**src/rtl/psw_pkg.sv**
```systemverilog
// psw_pkg: state encoding and width helpers for the parametrised password lock
package psw_pkg;
    typedef enum logic [2:0] {
        S_ENTRY   = 3'd0,
        S_CHECK   = 3'd1,
        S_OPEN    = 3'd2,
        S_FAIL    = 3'd3,
        S_LOCKOUT = 3'd4,
        S_PROGRAM = 3'd5
    } state_t;

    function automatic int fail_w(input int max_tries);
        return $clog2(max_tries + 1);
    endfunction

    function automatic int idx_w(input int n_digits);
        return $clog2(n_digits + 1);
    endfunction

    function automatic int lock_w(input int lock_cycles);
        return lock_cycles < 2 ? 1 : $clog2(lock_cycles);
    endfunction
endpackage

```
**src/rtl/psw_press_edge.sv**
```systemverilog
// psw_press_edge: one-cycle press pulse on each rising edge of the debounced enter level
module psw_press_edge (
    input  logic clk,
    input  logic rst,
    input  logic enter,
    output logic press
);
    logic enter_q;

    always_ff @(posedge clk)
        enter_q <= rst ? 1'b0 : enter;

    assign press = enter & ~enter_q;
endmodule

```
**src/rtl/psw_lock_param.sv**
```systemverilog
// psw_lock_param: N-digit code lock with whole-sequence compare, timed lockout and reprogramming
module psw_lock_param
    import psw_pkg::*;
#(
    parameter int DIGIT_W     = 4,
    parameter int N_DIGITS    = 4,
    parameter int MAX_TRIES   = 3,
    parameter int LOCK_CYCLES = 50000000,
    parameter logic [DIGIT_W*N_DIGITS-1:0] DEFAULT_CODE = 16'h7117
) (
    input  logic                              MAX10_CLK1_50,
    input  logic                              RST,
    input  logic                              enter,
    input  logic [DIGIT_W-1:0]                digit,
    input  logic                              prog_mode,
    output logic                              unlocked,
    output logic                              alarm,
    output logic                              locked_out,
    output logic                              programming,
    output logic [fail_w(MAX_TRIES)-1:0]      fail_cnt,
    output logic [idx_w(N_DIGITS)-1:0]        digit_idx,
    output logic [2:0]                        state_o
);
    localparam int CW = DIGIT_W * N_DIGITS;
    localparam int FW = fail_w(MAX_TRIES);
    localparam int IW = idx_w(N_DIGITS);
    localparam int LW = lock_w(LOCK_CYCLES);

    state_t          state, state_n;
    logic [CW-1:0]   entry, entry_n, code, code_n;
    logic [IW-1:0]   idx_n;
    logic [FW-1:0]   fail_n;
    logic [LW-1:0]   cnt, cnt_n;
    logic            press;
    logic [CW-1:0]   shifted;

    psw_press_edge u_edge (
        .clk   (MAX10_CLK1_50),
        .rst   (RST),
        .enter (enter),
        .press (press)
    );

    assign shifted = (entry << DIGIT_W) | CW'(digit);

    always_ff @(posedge MAX10_CLK1_50) begin
        if (RST) begin
            state     <= S_ENTRY;
            entry     <= '0;
            code      <= DEFAULT_CODE;
            digit_idx <= '0;
            fail_cnt  <= '0;
            cnt       <= '0;
        end else begin
            state     <= state_n;
            entry     <= entry_n;
            code      <= code_n;
            digit_idx <= idx_n;
            fail_cnt  <= fail_n;
            cnt       <= cnt_n;
        end
    end

    always_comb begin
        state_n = state;
        entry_n = entry;
        code_n  = code;
        idx_n   = digit_idx;
        fail_n  = fail_cnt;
        cnt_n   = cnt;
        case (state)
            S_ENTRY: if (press) begin
                entry_n = shifted;
                idx_n   = digit_idx + IW'(1);
                state_n = idx_n == IW'(N_DIGITS) ? S_CHECK : S_ENTRY;
            end
            S_CHECK: begin
                idx_n   = '0;
                state_n = entry == code ? S_OPEN : S_FAIL;
                fail_n  = entry == code ? '0 : fail_cnt;
            end
            S_FAIL: begin
                fail_n  = fail_cnt + FW'(1);
                cnt_n   = LW'(LOCK_CYCLES - 1);
                state_n = fail_n == FW'(MAX_TRIES) ? S_LOCKOUT : S_ENTRY;
            end
            S_LOCKOUT: begin
                cnt_n   = cnt == '0 ? cnt : cnt - LW'(1);
                fail_n  = cnt == '0 ? '0 : fail_cnt;
                state_n = cnt == '0 ? S_ENTRY : S_LOCKOUT;
            end
            S_OPEN: if (press) state_n = prog_mode ? S_PROGRAM : S_ENTRY;
            S_PROGRAM:
                if (digit_idx == IW'(N_DIGITS)) begin
                    code_n  = entry;
                    idx_n   = '0;
                    state_n = S_ENTRY;
                end else if (press) begin
                    entry_n = shifted;
                    idx_n   = digit_idx + IW'(1);
                end
            default: state_n = S_ENTRY;
        endcase
    end

    assign unlocked    = state == S_OPEN;
    assign alarm       = state == S_FAIL;
    assign locked_out  = state == S_LOCKOUT;
    assign programming = state == S_PROGRAM;
    assign state_o     = state;
endmodule

```
**config.mk**
```make
export PLATFORM = asap7
export DESIGN_NAME = psw_lock_param
export DESIGN_NICKNAME = d
export VERILOG_FILES = /design/src/rtl/psw_pkg.sv /design/src/rtl/psw_press_edge.sv /design/src/rtl/psw_lock_param.sv
export SDC_FILE = /design/constraint.sdc
export NUM_CORES = 1
export LEC_CHECK = 0
export BUFFER_PORTS_ARGS = -buffer_cell BUFx2_ASAP7_75t_R
export CAP_MARGIN = 5
export CELL_PAD_IN_SITES_DETAIL_PLACEMENT = 1
export CELL_PAD_IN_SITES_GLOBAL_PLACEMENT = 1
export CORE_ASPECT_RATIO = 1.25
export CORE_MARGIN = 1
export CORE_UTILIZATION = 35
export CORNER = TC
export CTS_CLUSTER_SIZE = 16
export DETAILED_ROUTE_END_ITERATION = 8
export PLACE_DENSITY_LB_ADDON = 0.1
export SETUP_SLACK_MARGIN = 5.0
export SLEW_MARGIN = 20
export SYNTH_ARGS = -nofsm -noshare
export SYNTH_HDL_FRONTEND = slang
export SYNTH_SLANG_ARGS = --single-unit
export TNS_END_PERCENT = 5
```
**constraint.sdc**
```tcl
# times in ps, capacitances in fF
create_clock -name MAX10_CLK1_50 -period 570 [get_ports MAX10_CLK1_50]
set_input_delay 57 -clock MAX10_CLK1_50 [delete_from_list [all_inputs] [get_ports MAX10_CLK1_50]]
set_output_delay 57 -clock MAX10_CLK1_50 [all_outputs]
set_load 5 [all_outputs]
```
-- After elaboration in Yosys (flattened, before gate mapping)
Cells that the tools add are included.
- output and inout bits: 12
- input port bits: 8
- flip-flop bits (word level): 67
- logic and storage cells: 60
- mux-type cells: 20
- equal/unequal tests: 16
- bitwise logic cells: 3
- reduce and logical (&&, ||, !) cells: 11
- add/sub/neg operators: 3
- operator list (cell ; count):
    26-bit case mux with 2 select lines ; 1
    16-bit 2-to-1 mux ; 2
    16-bit case mux with 2 select lines ; 1
    26-bit zero test ; 1
    26-bit 2-to-1 mux ; 1
    26-bit by 1-bit subtractor with 26-bit output, second input constant ; 1
    3-bit 2-to-1 mux ; 8
    3-bit case mux with 6 select lines ; 1
    16-bit equality test ; 1
    16-bit by 4-bit OR with 16-bit output ; 1
    3-bit equality test, second input constant ; 4
    3-bit case mux with 3 select lines ; 1
    2-bit != test, second input constant ; 4
    3-bit by 2-bit equality test with 1-bit output, second input constant ; 2
    2-bit by 1-bit != test with 1-bit output, second input constant ; 3
    2-bit case mux with 3 select lines ; 1
    2-bit AND reduction ; 3
    3-bit AND reduction ; 2
    3-bit nonzero test ; 2
    2-bit 2-to-1 mux ; 2
    2-bit nonzero test ; 2
    3-bit by 1-bit adder with 3-bit output, second input constant ; 1
    3-bit by 1-bit equality test with 1-bit output, second input constant ; 1
    3-bit zero test ; 1
    other kinds (5) ; 6

-- Depth between registers and ports, before layout
Gate-level depths: netlist (run 1).
- word-level depth: 5
- gate-level depth with buffers: 9
- gate-level depth less buffers: 7

-- By module
A second synthesis (run 1) with hierarchy kept.
- cell total of the unflattened synthesis: 393
- area total of the unflattened synthesis: 51.161 um2
- by module, submodules not included (module ; area an instance (um2) ; instances ; cells each ; sequential area each (um2)):
    psw_lock_param ; 50.520 ; 1 ; 389 ; 19.246
    psw_press_edge ; 0.642 ; 1 ; 4 ; 0.292

-- Worst setup path before layout (run 1)
OpenSTA, ideal clock, no wires.
- path type: register to register
- start point: register state[0] (netlist: state_o[0])
- end point: register cnt[24]
- library setup time: 20.0 ps
- slack: 257.6 ps
- data required time: 550.0 ps
- path buffers: 1
- cell stages (with the launch flop): 8
- data arrival time: 292.4 ps
- clock period less this slack: 312.4 ps
- cell sequence: DFFHQNx1 INVx2 OR3x1 INVx2 OA31x2 BUFx2 AND4x1 AO21x1
- word-level cells in the longest chain between the ends: 3
- elaborated cells on any way between the ends: 6
- those cells by class: eq/ne: 3; mux: 1; reduce/logical: 2
- RTL lines (element ; RTL line ; text):
    from (decl) ; psw_lock_param.sv:29 ; state_t state, state_n;
    from (signal assigned) ; psw_lock_param.sv:55 ; state <= state_n;
    3-bit equality test * ; - ;
    net locked_out ; psw_lock_param.sv:18 ; output logic locked_out,
    2-bit != test (no source line) or 2-bit nonzero test (tied branches) ; - ;
    2-bit AND reduction (no source line) ; - ;
    to (signal assigned) ; psw_lock_param.sv:60 ; cnt <= cnt_n;
    to (decl) ; psw_lock_param.sv:33 ; logic [LW-1:0] cnt, cnt_n;
The timed path passes the listed nets; every way through them passes the cells marked *.
A chain may end at the register's enable or synchronous reset.

-- Worst setup path after layout (run 1)
- start point: register cnt[0]
- end point: register cnt[13]
- word-level cells in the longest chain between the ends: 3
- elaborated cells on any way between the ends: 6
- those cells by class: add/sub: 1; eq/ne: 1; mux: 2; reduce/logical: 2
- RTL lines (element ; RTL line ; text):
    26-bit by 1-bit subtractor with 26-bit output or 26-bit zero test (tied branches) ; psw_lock_param.sv:88 ; cnt_n = cnt == '0 ? cnt : cnt - LW'(1);
    26-bit 2-to-1 mux or 2-bit != test (tied branches) ; - ;
    26-bit case mux with 2 select lines or 2-bit AND reduction (tied branches) ; - ;
Parallel ways exist; a longest one is shown, timed or not. The select of a mux whose other input is x is not followed.

==> reports/qor.csv, run 1 <==
metric;value;unit
status;finished clean;
GR Overflow Total;0;
Initial Utilization;0.359;
vias per cell;6.85;
Final #Nets;400;
FF+latch count, synth;67;
via count;3390;
# Post-CTS Setup Buffers;0;
final wirelength;1020;um
layout cell share with drive strength beyond 1;0.297;
WL M3;539;um
Seq/Total Area, Yosys;0.381;
Arr. time, crit path;466;ps
total core area;143;sq um
hold crit path type;in2reg;
die extent in y;15.5;um
io pins;20;
Synth top area share;0.381;
combinational power share;0.065;
vias in the first global route;3336;
clock root buffer;BUFx4;
Inserted Clock Buffers;9;
clk slew on worst S/H paths;24;ps
# setup viols final;0;
DPL Wire Length;682;um
GPL Wtd Cong;0.512;
CTS tree;built;
Pwr Total;0.000304;W
RSZ-0062 raised after global routing;no;
post-route minimum period;406;ps
largest net degree at the start of global routing;41;
Port Buf Inserts;19;
Slew Limit Fails;0;
CTS Buffer Depth;2;
M4 Wirelength;31;um
hold_sp;enter;
design area;56.0;sq um
Critical Path Start Type;flip-flop;
multi-input logic area;28.1;sq um
Final Hold Fails;0;
reg-to-reg endpoint;cnt[13]$_SDFFE_PP0P_;
Rel. slew slack;0.250;
Hold EP;u_edge.enter_q$_SDFF_PP0_;
worst-skew pair later-pin latency;64;ps
Die X;12.8;um
synth warn;1;
Cell Int Power;0.000235;W
Psw;0.0000690;W
area added between synthesis and finish;9.18;%
Cell Area, Synth;51.3;sq um
fmax;2.46;GHz
fill count;832;
Hold Path Depth;2;
skew final;4.32;ps
clock sink count;67;
peak supply drop;0.00346;V
Storage cell area;19.5;sq um
drt first pass iters;4;
Reg2Reg Launch Point;cnt[0]$_SDFFE_PP0P_;
sw frac;0.227;
DR DRC count;0;
# diodes;0;
Post-synth top flop;DFFHQNx1;
final period utilization;0.712;
largest cells by area after synthesis;DFFHQNx1 (38%), NAND2x1 (10%), OA211x2 (7.0%);
Reg2Reg Setup Slack;164;ps
Yosys cell types;34;
Reg2Reg Depth;6;
FP Rows;49;
Setup CP Type;reg2reg;
hold_buf cts;0;
die area;199;sq um
syn_area_per_cell;0.133;sq um
Post-Syn Instances;385;
CTS H-tree depth;3;
drt wl/cell;2.06;um
Clock power frac;0.455;
M2 Routed Length;413;um
post-route setup TNS;0;ps
asr flop ratio synth;0;
worst-path maximum fanout;19;
fin util;0.392;
syn nets;393;
Iter 0 DRT Violations;65;
post-synth top area cell;DFFHQNx1;
Flop pwr share;0.480;
DRT antenna net count;0;
Tot GR Track Use;0.0660;
required time of the critical path;631;ps
first-pass GRT wire length;1670;um
Crit. End Element;flip-flop;
# resized after CTS;0;
max_cap viols;0;
worst-margin pin slew;240;ps
Placed Area;53.5;sq um
Pleak;53.7;nW
Pwr Density;5430;nW/um^2
## metal layers
layer	part of all wire	up-vias	global-route usage
M6	0	0	0
M1	-	1362	-
M3	0.53	93	0.142
M4	0.030	30	0.0154
M7	0	-	0
M2	0.41	1905	0.136
M5	0.032	0	0.0260
## worst max path at each step
stage / end / cells past startpoint / from / slack, ps
after floorplan: cnt[24]$_SDFFE_PP0P_ / 7 / state_o[0]$_SDFFE_PP0P_ / 258
after global placement: cnt[13]$_SDFFE_PP0P_ / 6 / cnt[0]$_SDFFE_PP0P_ / 176
after detailed placement: cnt[13]$_SDFFE_PP0P_ / 6 / cnt[0]$_SDFFE_PP0P_ / 172
after CTS: cnt[13]$_SDFFE_PP0P_ / 6 / cnt[0]$_SDFFE_PP0P_ / 166
after global routing: cnt[13]$_SDFFE_PP0P_ / 6 / cnt[0]$_SDFFE_PP0P_ / 149
final: cnt[13]$_SDFFE_PP0P_ / 6 / cnt[0]$_SDFFE_PP0P_ / 164
## cell families after synthesis
logic type             share of synthesized area
AND/OR/NAND/NOR                            0.248
AO/OA/AOI/OAI                              0.239
flip-flops                                 0.381
XOR/XNOR                                  0.0594
buffers and inverters                     0.0724
## Yosys cell counts, types with 10 or more instances
cell,n
AND4x1,14
AO21x1,26
OAI21x1,10
XOR2x2,16
AOI211x1,12
OA211x2,31
NAND2x1,59
AND3x1,22
BUFx2,18
DFFHQNx1,67
INVx1,32
OA21x2,13
AND2x2,10
## cells in the final DEF (no fill, tap or decap), drive strengths merged
master / instances
AO21: 26
AOI211: 12
NAND3: 3
AND2: 10
AND5: 6
INV: 37
OR3: 9
XNOR2: 3
AND3: 22
XOR2: 16
OAI21: 10
NOR2: 5
NOR3: 1
AO221: 2
OA211: 31
AOI21: 6
OA21: 13
NAND2: 60
AO31: 2
OR5: 2
OA31: 1
DFFHQN: 67
AND4: 15
AO32: 1
OR2: 1
OR4: 2
BUF: 34
## sequential cells by signal (all words and copies together), names as in the netlist
name	flops
digit_idx	3
entry	16
state_o	3
cnt	26
u_edge.enter_q	1
code	16
fail_cnt	2
## metrics by stage
stage / setup slack (ps) / hold slack, ps / std cells
global route: 149 / 7.08 / 495
global placement: 176 / 65.1 / 479
detailed placement: 172 / 64.7 / 479
finish: 164 / 12.8 / 495
CTS: 166 / 9.56 / 495
floorplan: 258 / 61.1 / 385
## final cells by class
cell class / instances / share of cell area
Timing Repair Buffer: 20 / 0.0263
Sequential cell: 67 / 0.349
Inverter: 35 / 0.0284
Clock buffer: 14 / 0.0414
Clock inverter: 2 / 0.00338
Multi-Input combinational cell: 259 / 0.501
Tap cell: 98 / 0.0510
## power groups by stage
stage | combinational (W) | sequential (W) | clock [W]
2_1_floorplan | 0.0000175 | 0.000151 | 0
3_3_place_gp | 0.0000199 | 0.000152 | 0
3_5_place_dp | 0.0000200 | 0.000152 | 0
4_1_cts | 0.0000201 | 0.000146 | 0.000141
5_1_grt | 0.0000210 | 0.000146 | 0.000146
6_report | 0.0000197 | 0.000146 | 0.000138
## worst max-delay path, cell delays in order, from the launching register on
cell      delay (ps)
DFFHQNx1          83
AND4x2            58
AND3x1            52
AO31x2            61
NAND2x2           55
OA211x2           61
OA21x2            25
Note: power is estimated with default switching activity, not from simulation.
==> run 2: changes to the inputs <==
==> constraint.sdc (replaced) <==
# times in ps, capacitances in fF
create_clock -name MAX10_CLK1_50 -period 401 [get_ports MAX10_CLK1_50]
set_input_delay 40.1 -clock MAX10_CLK1_50 [delete_from_list [all_inputs] [get_ports MAX10_CLK1_50]]
set_output_delay 40.1 -clock MAX10_CLK1_50 [all_outputs]
set_load 5 [all_outputs]
==> run 2 against run 1 <==
Core utilization down 0.082 points; clock skew up 0.46 ps; sequential power up 42%.
==> reports/qor.csv, run 2 (synthesis gave the netlist of run 1 again) <==
metric;value;unit
max incr delay on CP;72;ps
required time of the critical path;462;ps
CTS Buffer Depth;2;
Reg2Reg Launch Point;cnt[1]$_SDFFE_PP0P_;
# resized after CTS;0;
worst-skew pair later-pin latency;63;ps
hold_sp;digit[0];
RSZ-0062 raised after global routing;no;
vias in the first global route;3397;
DPL Wire Length;688;um
DR DRC count;0;
area added between synthesis and finish;8.95;%
design area;55.9;sq um
DRT antenna net count;0;
skew final;4.78;ps
worst-margin pin slew;108;ps
crit-path cells;AND4x2, AND3x1, AO31x2, NAND2x2, OA211x2, OA21x2;
status;finished clean;
peak supply drop;0.00298;V
vias per cell;6.66;
Layout Cells excl Fill;504;
Hold EP;entry[0]$_SDFFE_PP0P_;
Biggest register;cnt;
reg-to-reg endpoint;cnt[13]$_SDFFE_PP0P_;
GR Overflow Total;0;
Pwr Density;6590;nW/um^2
Iter 0 DRT Violations;92;
Initial Utilization;0.359;
# Post-CTS Setup Buffers;0;
Placed Area;54.3;sq um
Slowest cell on crit path;DFFHQNx1;
post-route setup TNS;0;ps
Hold Path Depth;2;
final wirelength;1010;um
Crit. End Element;flip-flop;
first-pass GRT wire length;1640;um
via count;3355;
# placed instances;487;
hold crit path type;in2reg;
clock sink count;67;
Inserted Clock Buffers;9;
commonest cells after routing, fill and taps aside;DFFHQNx1 (67), NAND2x1 (59), INVx1 (32);
# diodes;0;
layout cell share with drive strength beyond 1;0.313;
Die X;12.8;um
Critical Path Start Type;flip-flop;
Pleak;53.7;nW
top flop regs;cnt (26), code (16), entry (16);
Port Buf Inserts;19;
clk slew on worst S/H paths;23;ps
io pins;20;
die extent in y;15.5;um
die area;199;sq um
post-route minimum period;375;ps
GPL Wtd Cong;0.521;
worst-path maximum fanout;19;
Arr. time, crit path;436;ps
post-route setup slack;25.7;ps
largest net degree at the start of global routing;30;
clock root buffer;BUFx4;
Final Hold Fails;0;
CTS H-tree depth;3;
final period utilization;0.936;
drt first pass iters;4;
Slew Limit Fails;0;
fin util;0.391;
max_cap viols;0;
Final #Nets;409;
Tot GR Track Use;0.0643;
CTS tree;built;
Reg2Reg Depth;6;
max FFs per register;26;
drt wl/cell;2.00;um
FP Rows;49;
# setup viols final;0;
total core area;143;sq um
Rel. slew slack;0.662;
fmax;2.66;GHz
dpl ws;31.8;ps
Reg2Reg Setup Slack;26;ps
Setup CP Type;reg2reg;
commonest non-fill, non-tap cell in the layout;DFFHQNx1;
run 2: cell types whose count changed in the layout (fill, tap and decap cells not counted), sizes merged:
cell	before	now
BUF	34	41
INV	37	39
run 2: how the worst max path moves through the flow:
| stage | startpoint | end | slack, ps | depth (start not counted) |
|---|---|---|---|---|
| after floorplan | state_o[0]$_SDFFE_PP0P_ | cnt[24]$_SDFFE_PP0P_ | 89 | 7 |
| after global placement | cnt[1]$_SDFFE_PP0P_ | cnt[13]$_SDFFE_PP0P_ | 36 | 6 |
| after detailed placement | cnt[1]$_SDFFE_PP0P_ | cnt[13]$_SDFFE_PP0P_ | 32 | 6 |
| after CTS | cnt[1]$_SDFFE_PP0P_ | cnt[13]$_SDFFE_PP0P_ | 28 | 6 |
| after global routing | cnt[1]$_SDFFE_PP0P_ | cnt[13]$_SDFFE_PP0P_ | 11 | 6 |
| final | cnt[1]$_SDFFE_PP0P_ | cnt[13]$_SDFFE_PP0P_ | 26 | 6 |
run 2: layout make-up:
| class | count | area (sq um) |
|---|---|---|
| Tap cell | 98 | 2.86 |
| Inverter | 35 | 1.59 |
| Timing Repair Buffer | 29 | 2.30 |
| Multi-Input combinational cell | 259 | 28.1 |
| Clock buffer | 12 | 1.27 |
| Sequential cell | 67 | 19.5 |
| Fill cell | 854 | 87.0 |
| Clock inverter | 4 | 0.292 |
run 2: through the flow:
stage / total power (W) / hold WS (ps)
floorplan: 0.000240 / 47.1
global route: 0.000381 / 0.758
finish: 0.000369 / 6.45
CTS: 0.000373 / 3.52
global placement: 0.000245 / 64.9
detailed placement: 0.000245 / 64.0
run 2: repair_timing:
| action | CTS | global route |
|---|---|---|
| hold endpoints to repair | 1 | 0 |
| endpoints found under the setup margin | 0 | 0 |
| hold buffers | 1 | 0 |
run 2: report_power, final:
part           internal, W  switching [W]
logic            0.0000148      0.0000141
clock network    0.0000595      0.0000728
registers         0.000202     0.00000520
run 2: critical path: cells and delay by family, from the launching register on:
kind               cells  cell delay, ps
and+or+nand+nor        3             155
AOI/OAI and AO/OA      3             139
DFF                    1              72
run 2: routing by layer:
| layer | GRT usage | vias up | wire length (um) |
|---|---|---|---|
| M1 | - | 1380 | - |
| M2 | 0.132 | 1867 | 407 |
| M3 | 0.138 | 80 | 538 |
| M4 | 0.0148 | 28 | 30 |
| M5 | 0.0253 | 0 | 30 |
| M6 | 0 | 0 | 0 |
| M7 | 0 | - | 0 |
==> run 3: changes to the inputs <==
--- a/config.mk
+++ b/config.mk
@@ -10,7 +10,7 @@
 export CELL_PAD_IN_SITES_DETAIL_PLACEMENT = 1
 export CELL_PAD_IN_SITES_GLOBAL_PLACEMENT = 1
 export CORE_ASPECT_RATIO = 1.25
-export CORE_MARGIN = 1
+export CORE_MARGIN = 2
 export CORE_UTILIZATION = 35
 export CORNER = TC
 export CTS_CLUSTER_SIZE = 16
==> run 3 against run 2 <==
Wire length up 5.1%; clock skew down 0.43 ps; clock power about the same; first-iteration DRC count down 35%; count of clock-buffer cells in the layout up 1; cell count down 0.20%; power up 0.79%; worst setup slack better by 11 ps; non-clock buffer count up 1; hold slack about the same; critical path depth unchanged; largest cell class unchanged; highest routed layer unchanged.
==> reports/qor.csv, run 3 (synthesis gave the netlist of run 1 again) <==
metric;value;unit
status;finished clean;
vias per cell;6.79;
DR DRC count;0;
vias in the first global route;3296;
max_cap viols;0;
critical path's top delay family;simple AND/OR/NAND/NOR gates;
CTS Buffer Depth;2;
# diodes;0;
Crit. End Element;flip-flop;
Rel. slew slack;0.517;
final wirelength;1060;um
crit-path cells;AND4x1, AND3x1, AO31x2, NAND2x2, OA211x2, OA21x2;
top flop regs;cnt (26), code (16), entry (16);
Final Hold Fails;0;
GPL Wtd Cong;0.525;
via count;3413;
post-route setup TNS;0;ps
Die X;14.8;um
io pins;20;
Placed Area;54.3;sq um
CTS tree;built;
Slowest cell on crit path;DFFHQNx1;
layout cell share with drive strength beyond 1;0.311;
Slew Limit Fails;0;
required time of the critical path;460;ps
Inserted Clock Buffers;9;
GR Overflow Total;0;
final period utilization;0.907;
Arr. time, crit path;423;ps
CTS H-tree depth;3;
Pwr Density;6640;nW/um^2
Setup CP Type;reg2reg;
FP Rows;49;
Biggest register;cnt;
skew final;4.36;ps
CP Buf/Inv Count;0;
Pwr Total;0.000372;W
Tot GR Track Use;0.0502;
worst-path maximum fanout;19;
largest net degree at the start of global routing;27;
clock sink count;67;
fin util;0.393;
peak supply drop;0.00198;V
max incr delay on CP;75;ps
RSZ-0062 raised after global routing;no;
Pleak;53.7;nW
Initial Utilization;0.361;
design area;55.9;sq um
worst-margin pin slew;154;ps
Iter 0 DRT Violations;60;
drt first pass iters;2;
# setup viols final;0;
hold_sp;digit[0];
Setup crit start;cnt[11]$_SDFFE_PP0P_;
clk slew on worst S/H paths;22;ps
total core area;142;sq um
DRT antenna net count;0;
Port Buf Inserts;19;
die area;260;sq um
post-route minimum period;364;ps
commonest non-fill, non-tap cell in the layout;DFFHQNx1;
Final #Nets;410;
commonest cells after routing, fill and taps aside;DFFHQNx1 (67), NAND2x1 (59), INVx1 (32);
die extent in y;17.5;um
Reg2Reg Launch Point;cnt[11]$_SDFFE_PP0P_;
clock root buffer;BUFx4;
hold crit path type;in2reg;
Critical Path Start Type;flip-flop;
max FFs per register;26;
worst-skew pair later-pin latency;64;ps
DPL Wire Length;741;um
fmax;2.75;GHz
first-pass GRT wire length;1670;um
drt wl/cell;2.10;um
area added between synthesis and finish;8.98;%
run 3: repair_timing:
item / in CTS / in global routing
setup endpoints to repair: 0 / 0
setup buffers: 0 / 0
hold buffers: 1 / 0
gates resized for setup: 0 / 0
endpoints found under the hold margin: 1 / 0
run 3: path summary, 6_finish.rpt:
kind	to	slack, ps	cells after the start
max	cnt[13]$_SDFFE_PP0P_	37	6
min	entry[0]$_SDFFE_PP0P_	6	2
max reg2reg	cnt[13]$_SDFFE_PP0P_	37	6
min reg2reg	cnt[25]$_SDFFE_PP0P_	66	1
run 3: layout make-up:
cell class	count	area (sq um)
clock inverters	1	0.0729
well taps	98	2.86
inverters	35	1.59
flip-flops and latches	67	19.5
clock buffers	13	1.47
fillers	854	86.2
repair buffers	30	2.33
multi-input cells	259	28.1
run 3: per-layer routing:
metal  part of all wire  vias to the layer above  track usage  wire length, um
M7                    0                        -            0                0
M6                    0                        0            0                0
M5                0.026                        0       0.0183               27
M4                0.033                       29       0.0133               35
M3                 0.54                       88        0.112              573
M2                 0.40                     1916       0.0980              420
M1                    -                     1380            -                -
run 3: through the flow:
step           hold WS, ps  std cells  worst slack (ps)
5_1_grt              0.910        503              23.6
4_1_cts               3.71        503              40.1
2_1_floorplan         47.1        385              88.6
3_5_place_dp          65.7        488              44.2
3_3_place_gp          65.4        488              48.3
6_report              6.42        503              37.2
run 3: report_power, final:
part	total [W]	internal (W)	leakage [nW]	switching [W]
clock	0.000135	0.0000653	1.87	0.0000696
combinational	0.0000291	0.0000149	37.1	0.0000142
sequential	0.000208	0.000202	14.7	0.00000526
